## config.mk

```make
export PLATFORM = ihp-sg13g2
export DESIGN_NAME = uart_rx_flat
export DESIGN_NICKNAME = d
export VERILOG_FILES = /design/src/rtl/uart_rx_if.sv /design/src/rtl/uart_rx.sv /design/src/flat_wrapper.sv
export SDC_FILE = /design/constraint.sdc
export NUM_CORES = 1
export LEC_CHECK = 0
export BUFFER_PORTS_ARGS = -buffer_cell sg13g2_buf_2
export CORE_ASPECT_RATIO = 0.75
export CORE_MARGIN = 25
export CORE_UTILIZATION = 60
export CTS_BUF_LIST = sg13g2_buf_4 sg13g2_buf_8 sg13g2_buf_16
export CTS_CLUSTER_DIAMETER = 200
export DETAILED_ROUTE_END_ITERATION = 7
export PLACE_DENSITY_LB_ADDON = 0.15
export SLEW_MARGIN = 20
export SYNTH_ARGS = -nofsm -noshare
export SYNTH_HDL_FRONTEND = slang
export SYNTH_SLANG_ARGS = --single-unit
```

## constraint.sdc

```tcl
create_clock -name clk -period 2.9 [get_ports clk]
set_input_delay 0.435 -clock clk [delete_from_list [all_inputs] [get_ports clk]]
set_output_delay 0.435 -clock clk [all_outputs]
set_load 0.03 [all_outputs]
```

## src/rtl/uart_rx_if.sv

```systemverilog
// Register bus shared with the UART transmitter: 3-bit address and 8-bit data, one-clk strobes.
// dout is combinational from addr/rden on the slave side.
interface uart_rx_if;
    logic       wren;
    logic       rden;
    logic [2:0] addr;
    logic [7:0] din;
    logic [7:0] dout;

    modport master (
        output wren,
        output rden,
        output addr,
        output din,
        input  dout
    );

    modport slave (
        input  wren,
        input  rden,
        input  addr,
        input  din,
        output dout
    );
endinterface

```

## src/rtl/uart_rx.sv

```systemverilog
// 8N1 serial receiver with a 16x oversampling programmable divider and a small receive FIFO.
// Bytes and status are read through the shared 3-bit address / 8-bit data register bus.
module uart_rx #(
    parameter logic [7:0]  Period    = 8'h1A,
    parameter int unsigned FifoDepth = 4
) (
    input  logic      clk,
    input  logic      reset,
    uart_rx_if.slave  bus,
    input  logic      rxin_i,
    output logic      rx_irq_o
);

    localparam int unsigned PtrW = (FifoDepth > 1) ? $clog2(FifoDepth) : 1;
    localparam int unsigned CntW = $clog2(FifoDepth + 1);
    localparam logic [CntW-1:0] FullCnt = CntW'(FifoDepth);

    localparam logic [2:0] AddrPeriod = 3'b000;
    localparam logic [2:0] AddrData   = 3'b010;
    localparam logic [2:0] AddrStatus = 3'b011;

    typedef enum logic [1:0] {StIdle, StStart, StData, StStop} state_e;

    logic            rx_s1_q, rx_s2_q;
    logic            rx_sync;
    logic [7:0]      period_q, div_q;
    logic            tick;
    state_e          state_q;
    logic [3:0]      sc_q;
    logic [2:0]      bi_q;
    logic [7:0]      shift_q;
    logic [7:0]      mem_q [FifoDepth];
    logic [PtrW-1:0] wr_ptr_q, rd_ptr_q;
    logic [CntW-1:0] cnt_q;
    logic            empty, full;
    logic            push, pop;
    logic            stop_eval;
    logic            fe_q, ovr_q;
    logic            fe_set, ovr_set;
    logic            wr_period, wr_status, rd_data;

    assign wr_period = bus.wren && (bus.addr == AddrPeriod);
    assign wr_status = bus.wren && (bus.addr == AddrStatus);
    assign rd_data   = bus.rden && (bus.addr == AddrData);

    // Two-flop synchroniser; idles high so reset never looks like a start edge.
    always_ff @(posedge clk or posedge reset) begin
        if (reset) begin
            rx_s1_q <= 1'b1;
            rx_s2_q <= 1'b1;
        end else begin
            rx_s1_q <= rxin_i;
            rx_s2_q <= rx_s1_q;
        end
    end
    assign rx_sync = rx_s2_q;

    assign tick = (div_q == period_q);

    always_ff @(posedge clk or posedge reset) begin
        if (reset) begin
            period_q <= Period;
            div_q    <= 8'd0;
        end else if (wr_period) begin
            period_q <= bus.din;
            div_q    <= 8'd0;
        end else if (tick) begin
            div_q    <= 8'd0;
        end else begin
            div_q    <= div_q + 8'd1;
        end
    end

    // Start is confirmed at mid-bit (8 ticks); data and stop are sampled every 16 ticks after.
    always_ff @(posedge clk or posedge reset) begin
        if (reset) begin
            state_q <= StIdle;
            sc_q    <= 4'd0;
            bi_q    <= 3'd0;
            shift_q <= 8'd0;
        end else begin
            unique case (state_q)
                StIdle: begin
                    if (!rx_sync) begin
                        state_q <= StStart;
                        sc_q    <= 4'd0;
                    end
                end
                StStart: begin
                    if (tick) begin
                        if (sc_q == 4'd7) begin
                            if (!rx_sync) begin
                                state_q <= StData;
                                sc_q    <= 4'd0;
                                bi_q    <= 3'd0;
                            end else begin
                                state_q <= StIdle;
                            end
                        end else begin
                            sc_q <= sc_q + 4'd1;
                        end
                    end
                end
                StData: begin
                    if (tick) begin
                        if (sc_q == 4'd15) begin
                            shift_q <= {rx_sync, shift_q[7:1]};
                            sc_q    <= 4'd0;
                            if (bi_q == 3'd7) begin
                                state_q <= StStop;
                            end else begin
                                bi_q <= bi_q + 3'd1;
                            end
                        end else begin
                            sc_q <= sc_q + 4'd1;
                        end
                    end
                end
                StStop: begin
                    if (tick) begin
                        if (sc_q == 4'd15) begin
                            state_q <= StIdle;
                            sc_q    <= 4'd0;
                        end else begin
                            sc_q <= sc_q + 4'd1;
                        end
                    end
                end
                default: state_q <= StIdle;
            endcase
        end
    end

    assign stop_eval = (state_q == StStop) && tick && (sc_q == 4'd15);

    assign empty = (cnt_q == '0);
    assign full  = (cnt_q == FullCnt);
    assign pop   = rd_data && !empty;
    // A same-clk pop frees a slot, so a full FIFO can still accept the byte.
    assign push    = stop_eval && rx_sync && (!full || pop);
    assign ovr_set = stop_eval && rx_sync && full && !pop;
    assign fe_set  = stop_eval && !rx_sync;

    always_ff @(posedge clk or posedge reset) begin
        if (reset) begin
            wr_ptr_q <= '0;
            rd_ptr_q <= '0;
            cnt_q    <= '0;
        end else begin
            if (push) begin
                wr_ptr_q <= wr_ptr_q + PtrW'(1);
            end
            if (pop) begin
                rd_ptr_q <= rd_ptr_q + PtrW'(1);
            end
            if (push && !pop) begin
                cnt_q <= cnt_q + CntW'(1);
            end else if (pop && !push) begin
                cnt_q <= cnt_q - CntW'(1);
            end
        end
    end

    always_ff @(posedge clk) begin
        if (push) begin
            mem_q[wr_ptr_q] <= shift_q;
        end
    end

    // Write-1-to-clear; a set in the same clk wins.
    always_ff @(posedge clk or posedge reset) begin
        if (reset) begin
            fe_q  <= 1'b0;
            ovr_q <= 1'b0;
        end else begin
            fe_q  <= fe_set  | (fe_q  & ~(wr_status & bus.din[3]));
            ovr_q <= ovr_set | (ovr_q & ~(wr_status & bus.din[2]));
        end
    end

    always_comb begin
        bus.dout = 8'h00;
        if (bus.rden) begin
            case (bus.addr)
                AddrPeriod: bus.dout = period_q;
                AddrData:   bus.dout = empty ? 8'h00 : mem_q[rd_ptr_q];
                AddrStatus: bus.dout = {4'b0000, fe_q, ovr_q, full, ~empty};
                default:    bus.dout = 8'h00;
            endcase
        end
    end

    assign rx_irq_o = !empty;

endmodule

```

## src/flat_wrapper.sv

```systemverilog
// flat-port wrapper written by rule: the top's interface ports become plain ports
module uart_rx_flat 
#(
    parameter logic [7:0]  Period    = 8'h1A,
    parameter int unsigned FifoDepth = 4
)
  (clk, reset, rxin_i, rx_irq_o, bus_wren, bus_rden, bus_addr, bus_din, bus_dout);
  uart_rx_if bus_i ();
  input  logic clk;
  input  logic reset;
  input  logic rxin_i;
  output logic rx_irq_o;
  input wire logic [$bits(bus_i.wren)-1:0] bus_wren;
  input wire logic [$bits(bus_i.rden)-1:0] bus_rden;
  input wire logic [$bits(bus_i.addr)-1:0] bus_addr;
  input wire logic [$bits(bus_i.din)-1:0] bus_din;
  output wire logic [$bits(bus_i.dout)-1:0] bus_dout;
  assign bus_i.wren = bus_wren;
  assign bus_i.rden = bus_rden;
  assign bus_i.addr = bus_addr;
  assign bus_i.din = bus_din;
  assign bus_dout = bus_i.dout;
  uart_rx #(.Period(Period), .FifoDepth(FifoDepth)) u_core (.clk(clk), .reset(reset), .bus(bus_i), .rxin_i(rxin_i), .rx_irq_o(rx_irq_o));
endmodule
```

==> results of run 1 <==
==> registers in the layout, indices dropped and copies added, names as in the netlist, 2 cells and up <==
register         count
u_core.bi_q          3
u_core.cnt_q         3
u_core.div_q         8
u_core.mem_q        32
u_core.period_q      8
u_core.rd_ptr_q      2
u_core.sc_q          4
u_core.shift_q       8
u_core.state_q       2
u_core.wr_ptr_q      2
==> power breakdown <==
group	total, mW	switching (mW)	internal [mW]
Combinational	0.349	0.142	0.207
Clock	1.18	0.339	0.846
Sequential	1.62	0.0777	1.54
Total	3.16	0.559	2.60
==> logic make-up (layout without fill, tap and decap cells) <==
family                 count (synthesis)  after routing
AND/OR/NAND/NOR                      103            103
flip-flops                            76             76
multiplexers                          53             53
AO/OA/AOI/OAI                         37             37
buffers and inverters                 28             74
XOR/XNOR                              20             20
other                                  1             32
==> worst max path at each step <==
stage                  startpoint            endpoint  slack [ps]  cells after the start
6_report       u_core.rd_ptr_q[1]         bus_dout[0]         830                      6
5_1_grt        u_core.rd_ptr_q[1]         bus_dout[0]         710                      6
4_1_cts        u_core.rd_ptr_q[1]         bus_dout[0]         800                      6
3_5_place_dp          bus_addr[1]  u_core.mem_q[3][3]         810                      7
3_3_place_gp          bus_addr[1]  u_core.mem_q[3][4]         960                      7
2_1_floorplan         bus_addr[1]  u_core.mem_q[1][1]        1360                      7
==> final cells by class <==
cell class	count	area, sq um	share of cell area
Timing Repair Buffer	36	305	0.0390
Tie cell	32	232	0.0297
Clock buffer	17	740	0.0947
Sequential cell	76	3720	0.476
Clock inverter	4	21.8	0.00279
Inverter	17	92.5	0.0118
Multi-Input combinational cell	213	2700	0.345
==> layer usage <==
metal | vias up | GRT usage | wire length (microns)
Metal5 | - | 0 | 0
Metal4 | 0 | 0.000938 | 317
Metal3 | 55 | 0.101 | 4770
Metal2 | 1139 | 0.157 | 5680
Metal1 | 1303 | - | -
==> placed cells by master, fill, tap and decap left out, drive strengths merged <==
cell	n
dfrbpq	76
nand4	3
a22oi	11
buf	53
mux4	8
nor2b	8
nand3b	1
and2	8
nor3	10
nor2	25
nor4	4
tiehi	32
nand3	14
nand2	23
xor2	10
o21ai	10
and3	3
a21oi	9
inv	21
a21o	3
nand2b	1
xnor2	10
mux2	45
a221oi	4
or2	3
==> critical path, stage by stage, from the launching register on <==
cell and delay, ps:
dfrbpq_1 240, buf_1 270, mux4_1 320, or2_1 110, nand3_1 50, a21oi_1 70
buf_2 120
==> metrics by stage <==
| stage | setup WS [ps] | utilization |
|---|---|---|
| 4_1_cts | 803 | 0.746 |
| 3_5_place_dp | 814 | 0.673 |
| 5_1_grt | 714 | 0.746 |
| 2_1_floorplan | 1360 | - |
| 3_3_place_gp | 957 | 0.673 |
| 6_report | 827 | 0.746 |
==> results.txt, run 1 <==
Leakage = 224 nW
Setup crit end kind = primary output
Row count = 23
Core area = 0.0105 sq mm
Tot Pwr = 3.16 mW
Fraction of layout cells with a size suffix above 1 = 0.111
Die area = 0.0242 sq mm
Hold_sp = rxin_i
Vias in the first global route = 2,635
Worst hold margin = 83.6 ps
Final Instance Area = 0.00781 sq mm
Ys flop type = dfrbpq_1
Tapcells = 0
Worst R2R End = u_core.mem_q[3][6]
CTS Buf Count = 17
CTS tree = built
Reg2Reg Depth = 6
Clk slew on worst S/H paths = 30 ps
Worst Path Arrival = 1640 ps
Failing checks = fanout limit
Slew Limit Fails = 0
Synth top area share = 0.562
Multiplexer share of the synthesized area = 0.169
Vias = 2,497
First-pass GRT wire length = 17.0 mm
Global route overflow = 0
FF-to-FF setup slack = 1030 ps
Non-filler instance count after layout = 395
Die span in x = 171 microns
R2r startpoint = u_core.div_q[4]
Clk Latency, worst-skew pair = 460 ps
RD Place Congestion = 0.481
Nets = 409
Hold-fix buffers, CTS = 0
Max VDD drop = 4.00 mV
Syn_area_per_cell = 20.8 sq um
CTS root buf = buf_4
Max-fanout violation count = 1
Pre-Repair DR Iteration Count = 4
DP Area = 0.00705 sq mm
Synthesized netlist cell count = 318
Routed length per instance = 27.3 microns
Initial Util = 0.632
CTS-repair resized insts = 0
DRC violations left = 0
CTS Buffer Depth = 2
Most common cell in the netlist = dfrbpq_1
I/O Buffers = 24
Clk sinks = 76
Max cap viols = 0
Ranking of synthesized cells by area = dfrbpq_1, mux2_1, mux4_1
Setup bufs post-CTS = 0
RSZ-0062 raised after global routing = no
Initial DRC Count = 183
H-tree depth = 4
Max Fclk = 482 MHz
Hold Vio Cnt, Final = 0
Worst-Margin Slew = 487 ps
Synthesis Warnings = 1
Hold path cells = 2
Post-synthesis cell area = 0.00662 sq mm
Largest net degree at the start of global routing = 17
Vias/cell = 6.32
Xor-xnor portion of the synthesized cell area = 0.0438
Routed Antenna Nets = 0
Max_slew headroom = 0.806
Dominant cell type by area after synthesis = dfrbpq_1
Global Route Usage Sum = 0.0632
Antenna violations before repair = 0
Largest family of logic cells by synthesized area = multiplexers
Top cells by count, synth = dfrbpq_1, mux2_1, nor2_1
Crit-path max FO = 6
Hold EP = u_core.rx_s1_q
Outcome = complete, but fails checks
WS Path Type = flip-flop to primary output
Period utilisation layout = 0.715
Hpwl dp = 7.87 mm
Power density over the cells = 404 mW/mm^2
Number of antenna diodes = 0
WP data required = 2470 ps
Post-synthesis sequential area ratio = 0.562
DIE HEIGHT = 141 microns
Post-synthesis cell type count = 29
Drt total wl = 10.8 mm
Fillcell total = 420
Post-synthesis compound-gate area fraction = 0.0586
Yosys reg bits = 76
HP Class = input port to flip-flop
Simple-Gate Fraction of Synth Area = 0.136
CP Launch Type = flip-flop
DP Cell Count = 374
Tmin final = 2070 ps
Setup Viol. Count Final = 0
Total negative slack = 0 ps
I/O Pins = 25
Clk_skew = 9.83 ps
Area grow syn2layout = 18.0%
(Power assumes the default switching activity.)
==> inputs of run 2 (changes only) <==
CORE_UTILIZATION = 54   (was 60)
clock period = 1.83 ns   (was 2.9 ns; I/O delays follow)
==> run 2 against run 1 <==
Clock skew decreased by 4.4 ps; setup slack got worse by 730 ps; die area increased by 7.5%; sequential power increased by 60%; the run still ends with fanout limit unresolved; largest power group unchanged; final cell count increased by 3.8%.
==> results.txt, run 2 (synthesis results as in run 1) <==
CTS Buf Count = 17 (unchanged)
Clk slew on worst S/H paths = 40 ps (about the same)
Slowest CP cell = dfrbpq_1
DRC violations left = 0 (unchanged)
Metal2 WL = 5.42 mm (-4.6%)
Leakage = 282 nW (+26%)
H-tree depth = 4 (unchanged)
Routed Antenna Nets = 0 (unchanged)
CTS root buf = buf_4
Initial Util = 0.574 (-0.0584)
Multi-input logic area = 0.00270 sq mm (unchanged)
Pre-CTS setup slack = 252 ps (-562 ps)
First-pass GRT wire length = 17.7 mm (+3.8%)
WS Path Type = flip-flop to primary output
Max cap viols = 0 (unchanged)
Area grow syn2layout = 20.8%
Hold Vio Cnt, Final = 0 (unchanged)
Crit path cell chain = buf_1 -> mux4_1 -> a22oi_1 -> inv_1 -> buf_2
Tmin final = 1730 ps
Global route overflow = 0 (unchanged)
I/O Buffers = 24 (unchanged)
Row count = 24 (+4.3%)
Hpwl dp = 8.05 mm (+2.4%)
Max Fclk = 579 MHz
Global Route Usage Sum = 0.0613 (-0.00188)
RSZ-0062 raised after global routing = no
Slowest stage delay, CP = 330 ps (about the same)
Worst Path Arrival = 1450 ps (-190 ps)
CP Buf/Inv Count = 3 (+1)
Vias = 2,575 (+3.1%)
Core area = 0.0115 sq mm (+10%)
Outcome = complete, but fails checks
Largest net degree at the start of global routing = 17 (unchanged)
Critical path's top delay family = buffers and inverters
Wire length on Metal4 = 406 microns (+28%)
RD Place Congestion = 0.487 (+1.1%)
Clk Latency, worst-skew pair = 460 ps (about the same)
WP data required = 1560 ps (-910 ps)
Register area = 0.00372 sq mm (about the same)
Setup bufs post-CTS = 0 (unchanged)
Clk sinks = 76 (unchanged)
Drt total wl = 11.0 mm (+2.1%)
Die span in x = 178 microns (+3.8%)
Tapcells = 0 (unchanged)
I/O Pins = 25 (unchanged)
Number of antenna diodes = 0 (unchanged)
Max reg flops = 32 (unchanged)
Initial DRC Count = 241 (+32%)
Setup crit end kind = primary output
Routed length per instance = 26.8 microns (-1.6%)
Vias/cell = 6.28 (-0.65%)
Most frequent cells in the layout = dfrbpq_1, mux2_1, tiehi
Max-fanout violation count = 1 (unchanged)
Total negative slack = 0 ps (unchanged)
Clk_skew = 5.42 ps (-4.41 ps)
Max_slew headroom = 0.868 (+0.0621)
Pre-Repair DR Iteration Count = 4 (unchanged)
Setup Viol. Count Final = 0 (unchanged)
Slew Limit Fails = 0 (unchanged)
Fraction of layout cells with a size suffix above 1 = 0.117 (+0.00568)
Crit-path max FO = 6 (unchanged)
HP Class = input port to flip-flop
Fillcell total = 492 (+17%)
CTS tree = built
Period utilisation layout = 0.944
CTS Buffer Depth = 2 (unchanged)
Antenna violations before repair = 0 (unchanged)
DIE HEIGHT = 146 microns (+3.5%)
Metal3 WL post-DR = 5.17 mm (+8.4%)
Power density over the cells = 628 mW/mm^2 (+56%)
Commonest non-fill, non-tap cell in the layout = dfrbpq_1
Vias in the first global route = 2,759 (+4.7%)
Worst-Margin Slew = 331 ps (-156 ps)
Die area = 0.0260 sq mm (+7.5%)
CP Launch Type = flip-flop
Max VDD drop = 9.24 mV (+130%)
Final WS setup = 102 ps (-726 ps)
Failing checks = fanout limit
Nets = 424 (+3.7%)
Biggest register = u_core.mem_q
## run 2: power breakdown
group / switching (mW) / internal, mW / total [mW]
combinational: 0.218 / 0.337 / 0.556
clock: 0.544 / 1.34 / 1.89
sequential: 0.138 / 2.45 / 2.59
total: 0.901 / 4.13 / 5.03
## run 2: path summary, 6_finish.rpt
path | startpoint | end | slack, ps | cells past startpoint
max in group asynchronous | reset | u_core.div_q[1] | 1200 | 4
min in group asynchronous | reset | u_core.cnt_q[0] | 140 | 2
max | u_core.rd_ptr_q[0] | bus_dout[5] | 100 | 5
min reg2reg | u_core.rx_s1_q | u_core.rx_s2_q | 200 | 0
min | bus_din[7] | u_core.period_q[7] | 30 | 2
max reg2reg | u_core.div_q[4] | u_core.mem_q[2][7] | 250 | 7
## run 2: layout make-up
cell class,count,share of cell area
Inverter,17,0.0116
Tie cell,32,0.0290
Clock inverter,4,0.00272
Multi-Input combinational cell,213,0.337
Clock buffer,17,0.0925
Timing Repair Buffer,51,0.0614
Sequential cell,76,0.465
## run 2: routing by layer
metal | vias up | GRT usage | share of wire
Metal5 | - | 0 | 0
Metal4 | 0 | 0.000515 | 0.037
Metal3 | 78 | 0.103 | 0.47
Metal2 | 1162 | 0.146 | 0.49
Metal1 | 1335 | - | -
## run 2: through the flow
stage | std cells | power, mW | util | cell area [sq um] | hold WS [ps]
finish | 410 | 5.03 | 0.694 | 8000 | 30.9
global placement | 381 | 3.14 | 0.616 | 7110 | 185
floorplan | 349 | 3.03 | - | 6850 | 184
detailed placement | 381 | 3.15 | 0.616 | 7110 | 189
CTS | 410 | 5.05 | 0.693 | 8000 | 12.1
global route | 410 | 5.18 | 0.694 | 8000 | 8.46
## run 2: what timing repair did
item                       4_1_cts  5_1_grt
hold buffers                     8        0
hold endpoints to repair         8        0
setup endpoints to repair        0        5
gates resized for setup          0        1
==> inputs of run 3 (changes only) <==
CORE_ASPECT_RATIO = 0.9   (was 0.75)
SLEW_MARGIN = unset   (was 20)
==> run 3 against run 2 <==
The run still ends with fanout limit unresolved; sequential share of layout area shrank 0.17 points; clock skew up 1.2 ps; via count decreased by 3.4%; clock-buffer cell count did not move; die area is 0.38% lower; non-clock buffer count is 3 higher; fmax is 3.0% higher; first-iteration DRC count fell by 42%; sequential power about the same; combinational power decreased by 1%; global-route usage is 0.075 points lower; largest cell class unchanged; largest power group unchanged; highest routed layer unchanged.
==> results.txt, run 3 (synthesis results as in run 1) <==
Clk Latency, worst-skew pair = 460 ps (about the same)
Reg2Reg Depth = 6 (-1)
Drt total wl = 11.0 mm (about the same)
Tmin final = 1680 ps (-50.0 ps)
Setup Viol. Count Final = 0 (unchanged)
Max cap viols = 0 (unchanged)
Initial Util = 0.559 (-0.0153)
Commonest non-fill, non-tap cell in the layout = dfrbpq_1
Hpwl dp = 8.19 mm (+1.7%)
Hold EP = u_core.period_q[2]
H-tree depth = 4 (unchanged)
Max_slew headroom = 0.868 (about the same)
I/O Buffers = 24 (unchanged)
R2r startpoint = u_core.div_q[4]
FF-to-FF setup slack = 250 ps (about the same)
Max reg flops = 32 (unchanged)
RD Place Congestion = 0.451 (-7.4%)
DP Cell Count = 384 (+0.79%)
DIE HEIGHT = 155 microns (+6.3%)
Slowest CP cell = and3_1
Initial DRC Count = 140 (-42%)
Global Route Usage Sum = 0.0606 (-0.000751)
Clk slew on worst S/H paths = 30 ps (about the same)
Clk sinks = 76 (unchanged)
Worst Path Arrival = 1400 ps (-50 ps)
Failing checks = fanout limit
Hold_sp = bus_din[2]
I/O Pins = 25 (unchanged)
Power density over the cells = 624 mW/mm^2 (-0.65%)
Max Fclk = 596 MHz (+3.0%)
Die span in x = 167 microns (-6.3%)
Number of antenna diodes = 0 (unchanged)
Nets = 427 (+0.71%)
HP Class = input port to flip-flop
Antenna violations before repair = 0 (unchanged)
Crit-path max FO = 8 (+2)
Area grow syn2layout = 21.3%
Core area = 0.0119 sq mm (+2.7%)
Hold Vio Cnt, Final = 0 (unchanged)
CTS Buf Count = 17 (unchanged)
Period utilisation layout = 0.917 (-0.0273)
Setup bufs post-CTS = 0 (unchanged)
Global route overflow = 0 (unchanged)
Non-filler instance count after layout = 413 (+0.73%)
Slowest stage delay, CP = 210 ps (-120 ps)
Worst R2R End = u_core.mem_q[2][7]
Vias = 2,488 (-3.4%)
Worst-Margin Slew = 332 ps (+0.517 ps)
Die area = 0.0259 sq mm (-0.38%)
CTS tree = built
Leakage = 300 nW (+6.5%)
Tapcells = 0 (unchanged)
Total negative slack = 0 ps (unchanged)
First-pass GRT wire length = 17.4 mm (-1.6%)
Vias/cell = 6.02 (-4.1%)
Most frequent cells in the layout = dfrbpq_1, mux2_1, tiehi
Setup crit end kind = primary output
WS Path Type = flip-flop to primary output
Routed Antenna Nets = 0 (unchanged)
Max-fanout violation count = 1 (unchanged)
RSZ-0062 raised after global routing = no
CP Launch Type = flip-flop
Largest net degree at the start of global routing = 17 (unchanged)
CTS Buffer Depth = 2 (unchanged)
Vias in the first global route = 2,613 (-5.3%)
Fraction of layout cells with a size suffix above 1 = 0.123 (+0.00641)
WP data required = 1560 ps (about the same)
Fillcell total = 515 (+4.7%)
Hold path cells = 2 (unchanged)
Slew Limit Fails = 0 (unchanged)
Routed length per instance = 26.6 microns (-0.65%)
Pre-Repair DR Iteration Count = 4 (unchanged)
Row count = 27 (+13%)
Biggest register = u_core.mem_q
Crit path cell chain = nor2_1 -> nand2_2 -> and3_1 -> a22oi_1 -> inv_1 -> buf_2
Clk_skew = 6.63 ps (+1.21 ps)
Max VDD drop = 7.75 mV (-16%)
DRC violations left = 0 (unchanged)
CTS root buf = buf_4
Outcome = complete, but fails checks
[run 3: changes by cell type in the layout (fill, tap and decap cells not counted), sizes merged]
cell  change
buf       +3
[run 3: critical path: cells and delay by family, from the launching register on]
kind / cells / cell delay (ps)
DFF: 1 / 200
and+or+nand+nor: 3 / 480
AOI/OAI and AO/OA: 1 / 110
buffers and inverters: 2 / 160
[run 3: worst max-delay path by stage]
| stage | startpoint | end | cells past startpoint |
|---|---|---|---|
| 2_1_floorplan | u_core.div_q[4] | u_core.mem_q[0][1] | 6 |
| 3_3_place_gp | bus_rden | u_core.mem_q[2][2] | 7 |
| 3_5_place_dp | bus_rden | u_core.mem_q[2][3] | 7 |
| 4_1_cts | u_core.rd_ptr_q[0] | bus_dout[6] | 5 |
| 5_1_grt | u_core.cnt_q[0] | bus_dout[6] | 6 |
| 6_report | u_core.cnt_q[0] | bus_dout[5] | 6 |
[run 3: timing repair]
item,CTS,global route
endpoints found under the hold margin,7,1
hold buffers,7,1
setup endpoints to repair,1,4
resized for setup,1,2
[run 3: layer usage]
metal,part of all wire,wire (microns),vias to the layer above,global-route usage
Metal5,0,0,-,0
Metal4,0.013,145,0,0
Metal2,0.58,6350,1110,0.164
Metal3,0.41,4510,30,0.0878
Metal1,-,-,1348,-
[run 3: per-stage QoR]
step / cell area (sq um) / hold slack (ps) / total power, mW / util / setup WS, ps
2_1_floorplan: 6850 / 184 / 3.03 / - / 414
3_3_place_gp: 7130 / 186 / 3.14 / 0.602 / 286
3_5_place_dp: 7130 / 184 / 3.15 / 0.602 / 255
4_1_cts: 8010 / 1.50 / 5.04 / 0.676 / 49.1
5_1_grt: 8030 / 0.485 / 5.19 / 0.678 / 16.8
6_report: 8030 / 28.1 / 5.01 / 0.678 / 152
[run 3: layout make-up]
| type | count | area [sq um] | share of cell area |
|---|---|---|---|
| sequential | 76 | 3720 | 0.464 |
| multi-input combinational | 213 | 2700 | 0.337 |
| clock buffer | 17 | 740 | 0.0922 |
| timing repair buffer | 54 | 517 | 0.0644 |
| tie | 32 | 232 | 0.0289 |
| inverter | 17 | 92.5 | 0.0115 |
| clock inverter | 4 | 21.8 | 0.00271 |
[run 3: report_power, final]
group	internal, mW	switching [mW]	total, mW
clock	1.34	0.530	1.87
combinational	0.341	0.209	0.550
sequential	2.45	0.144	2.59
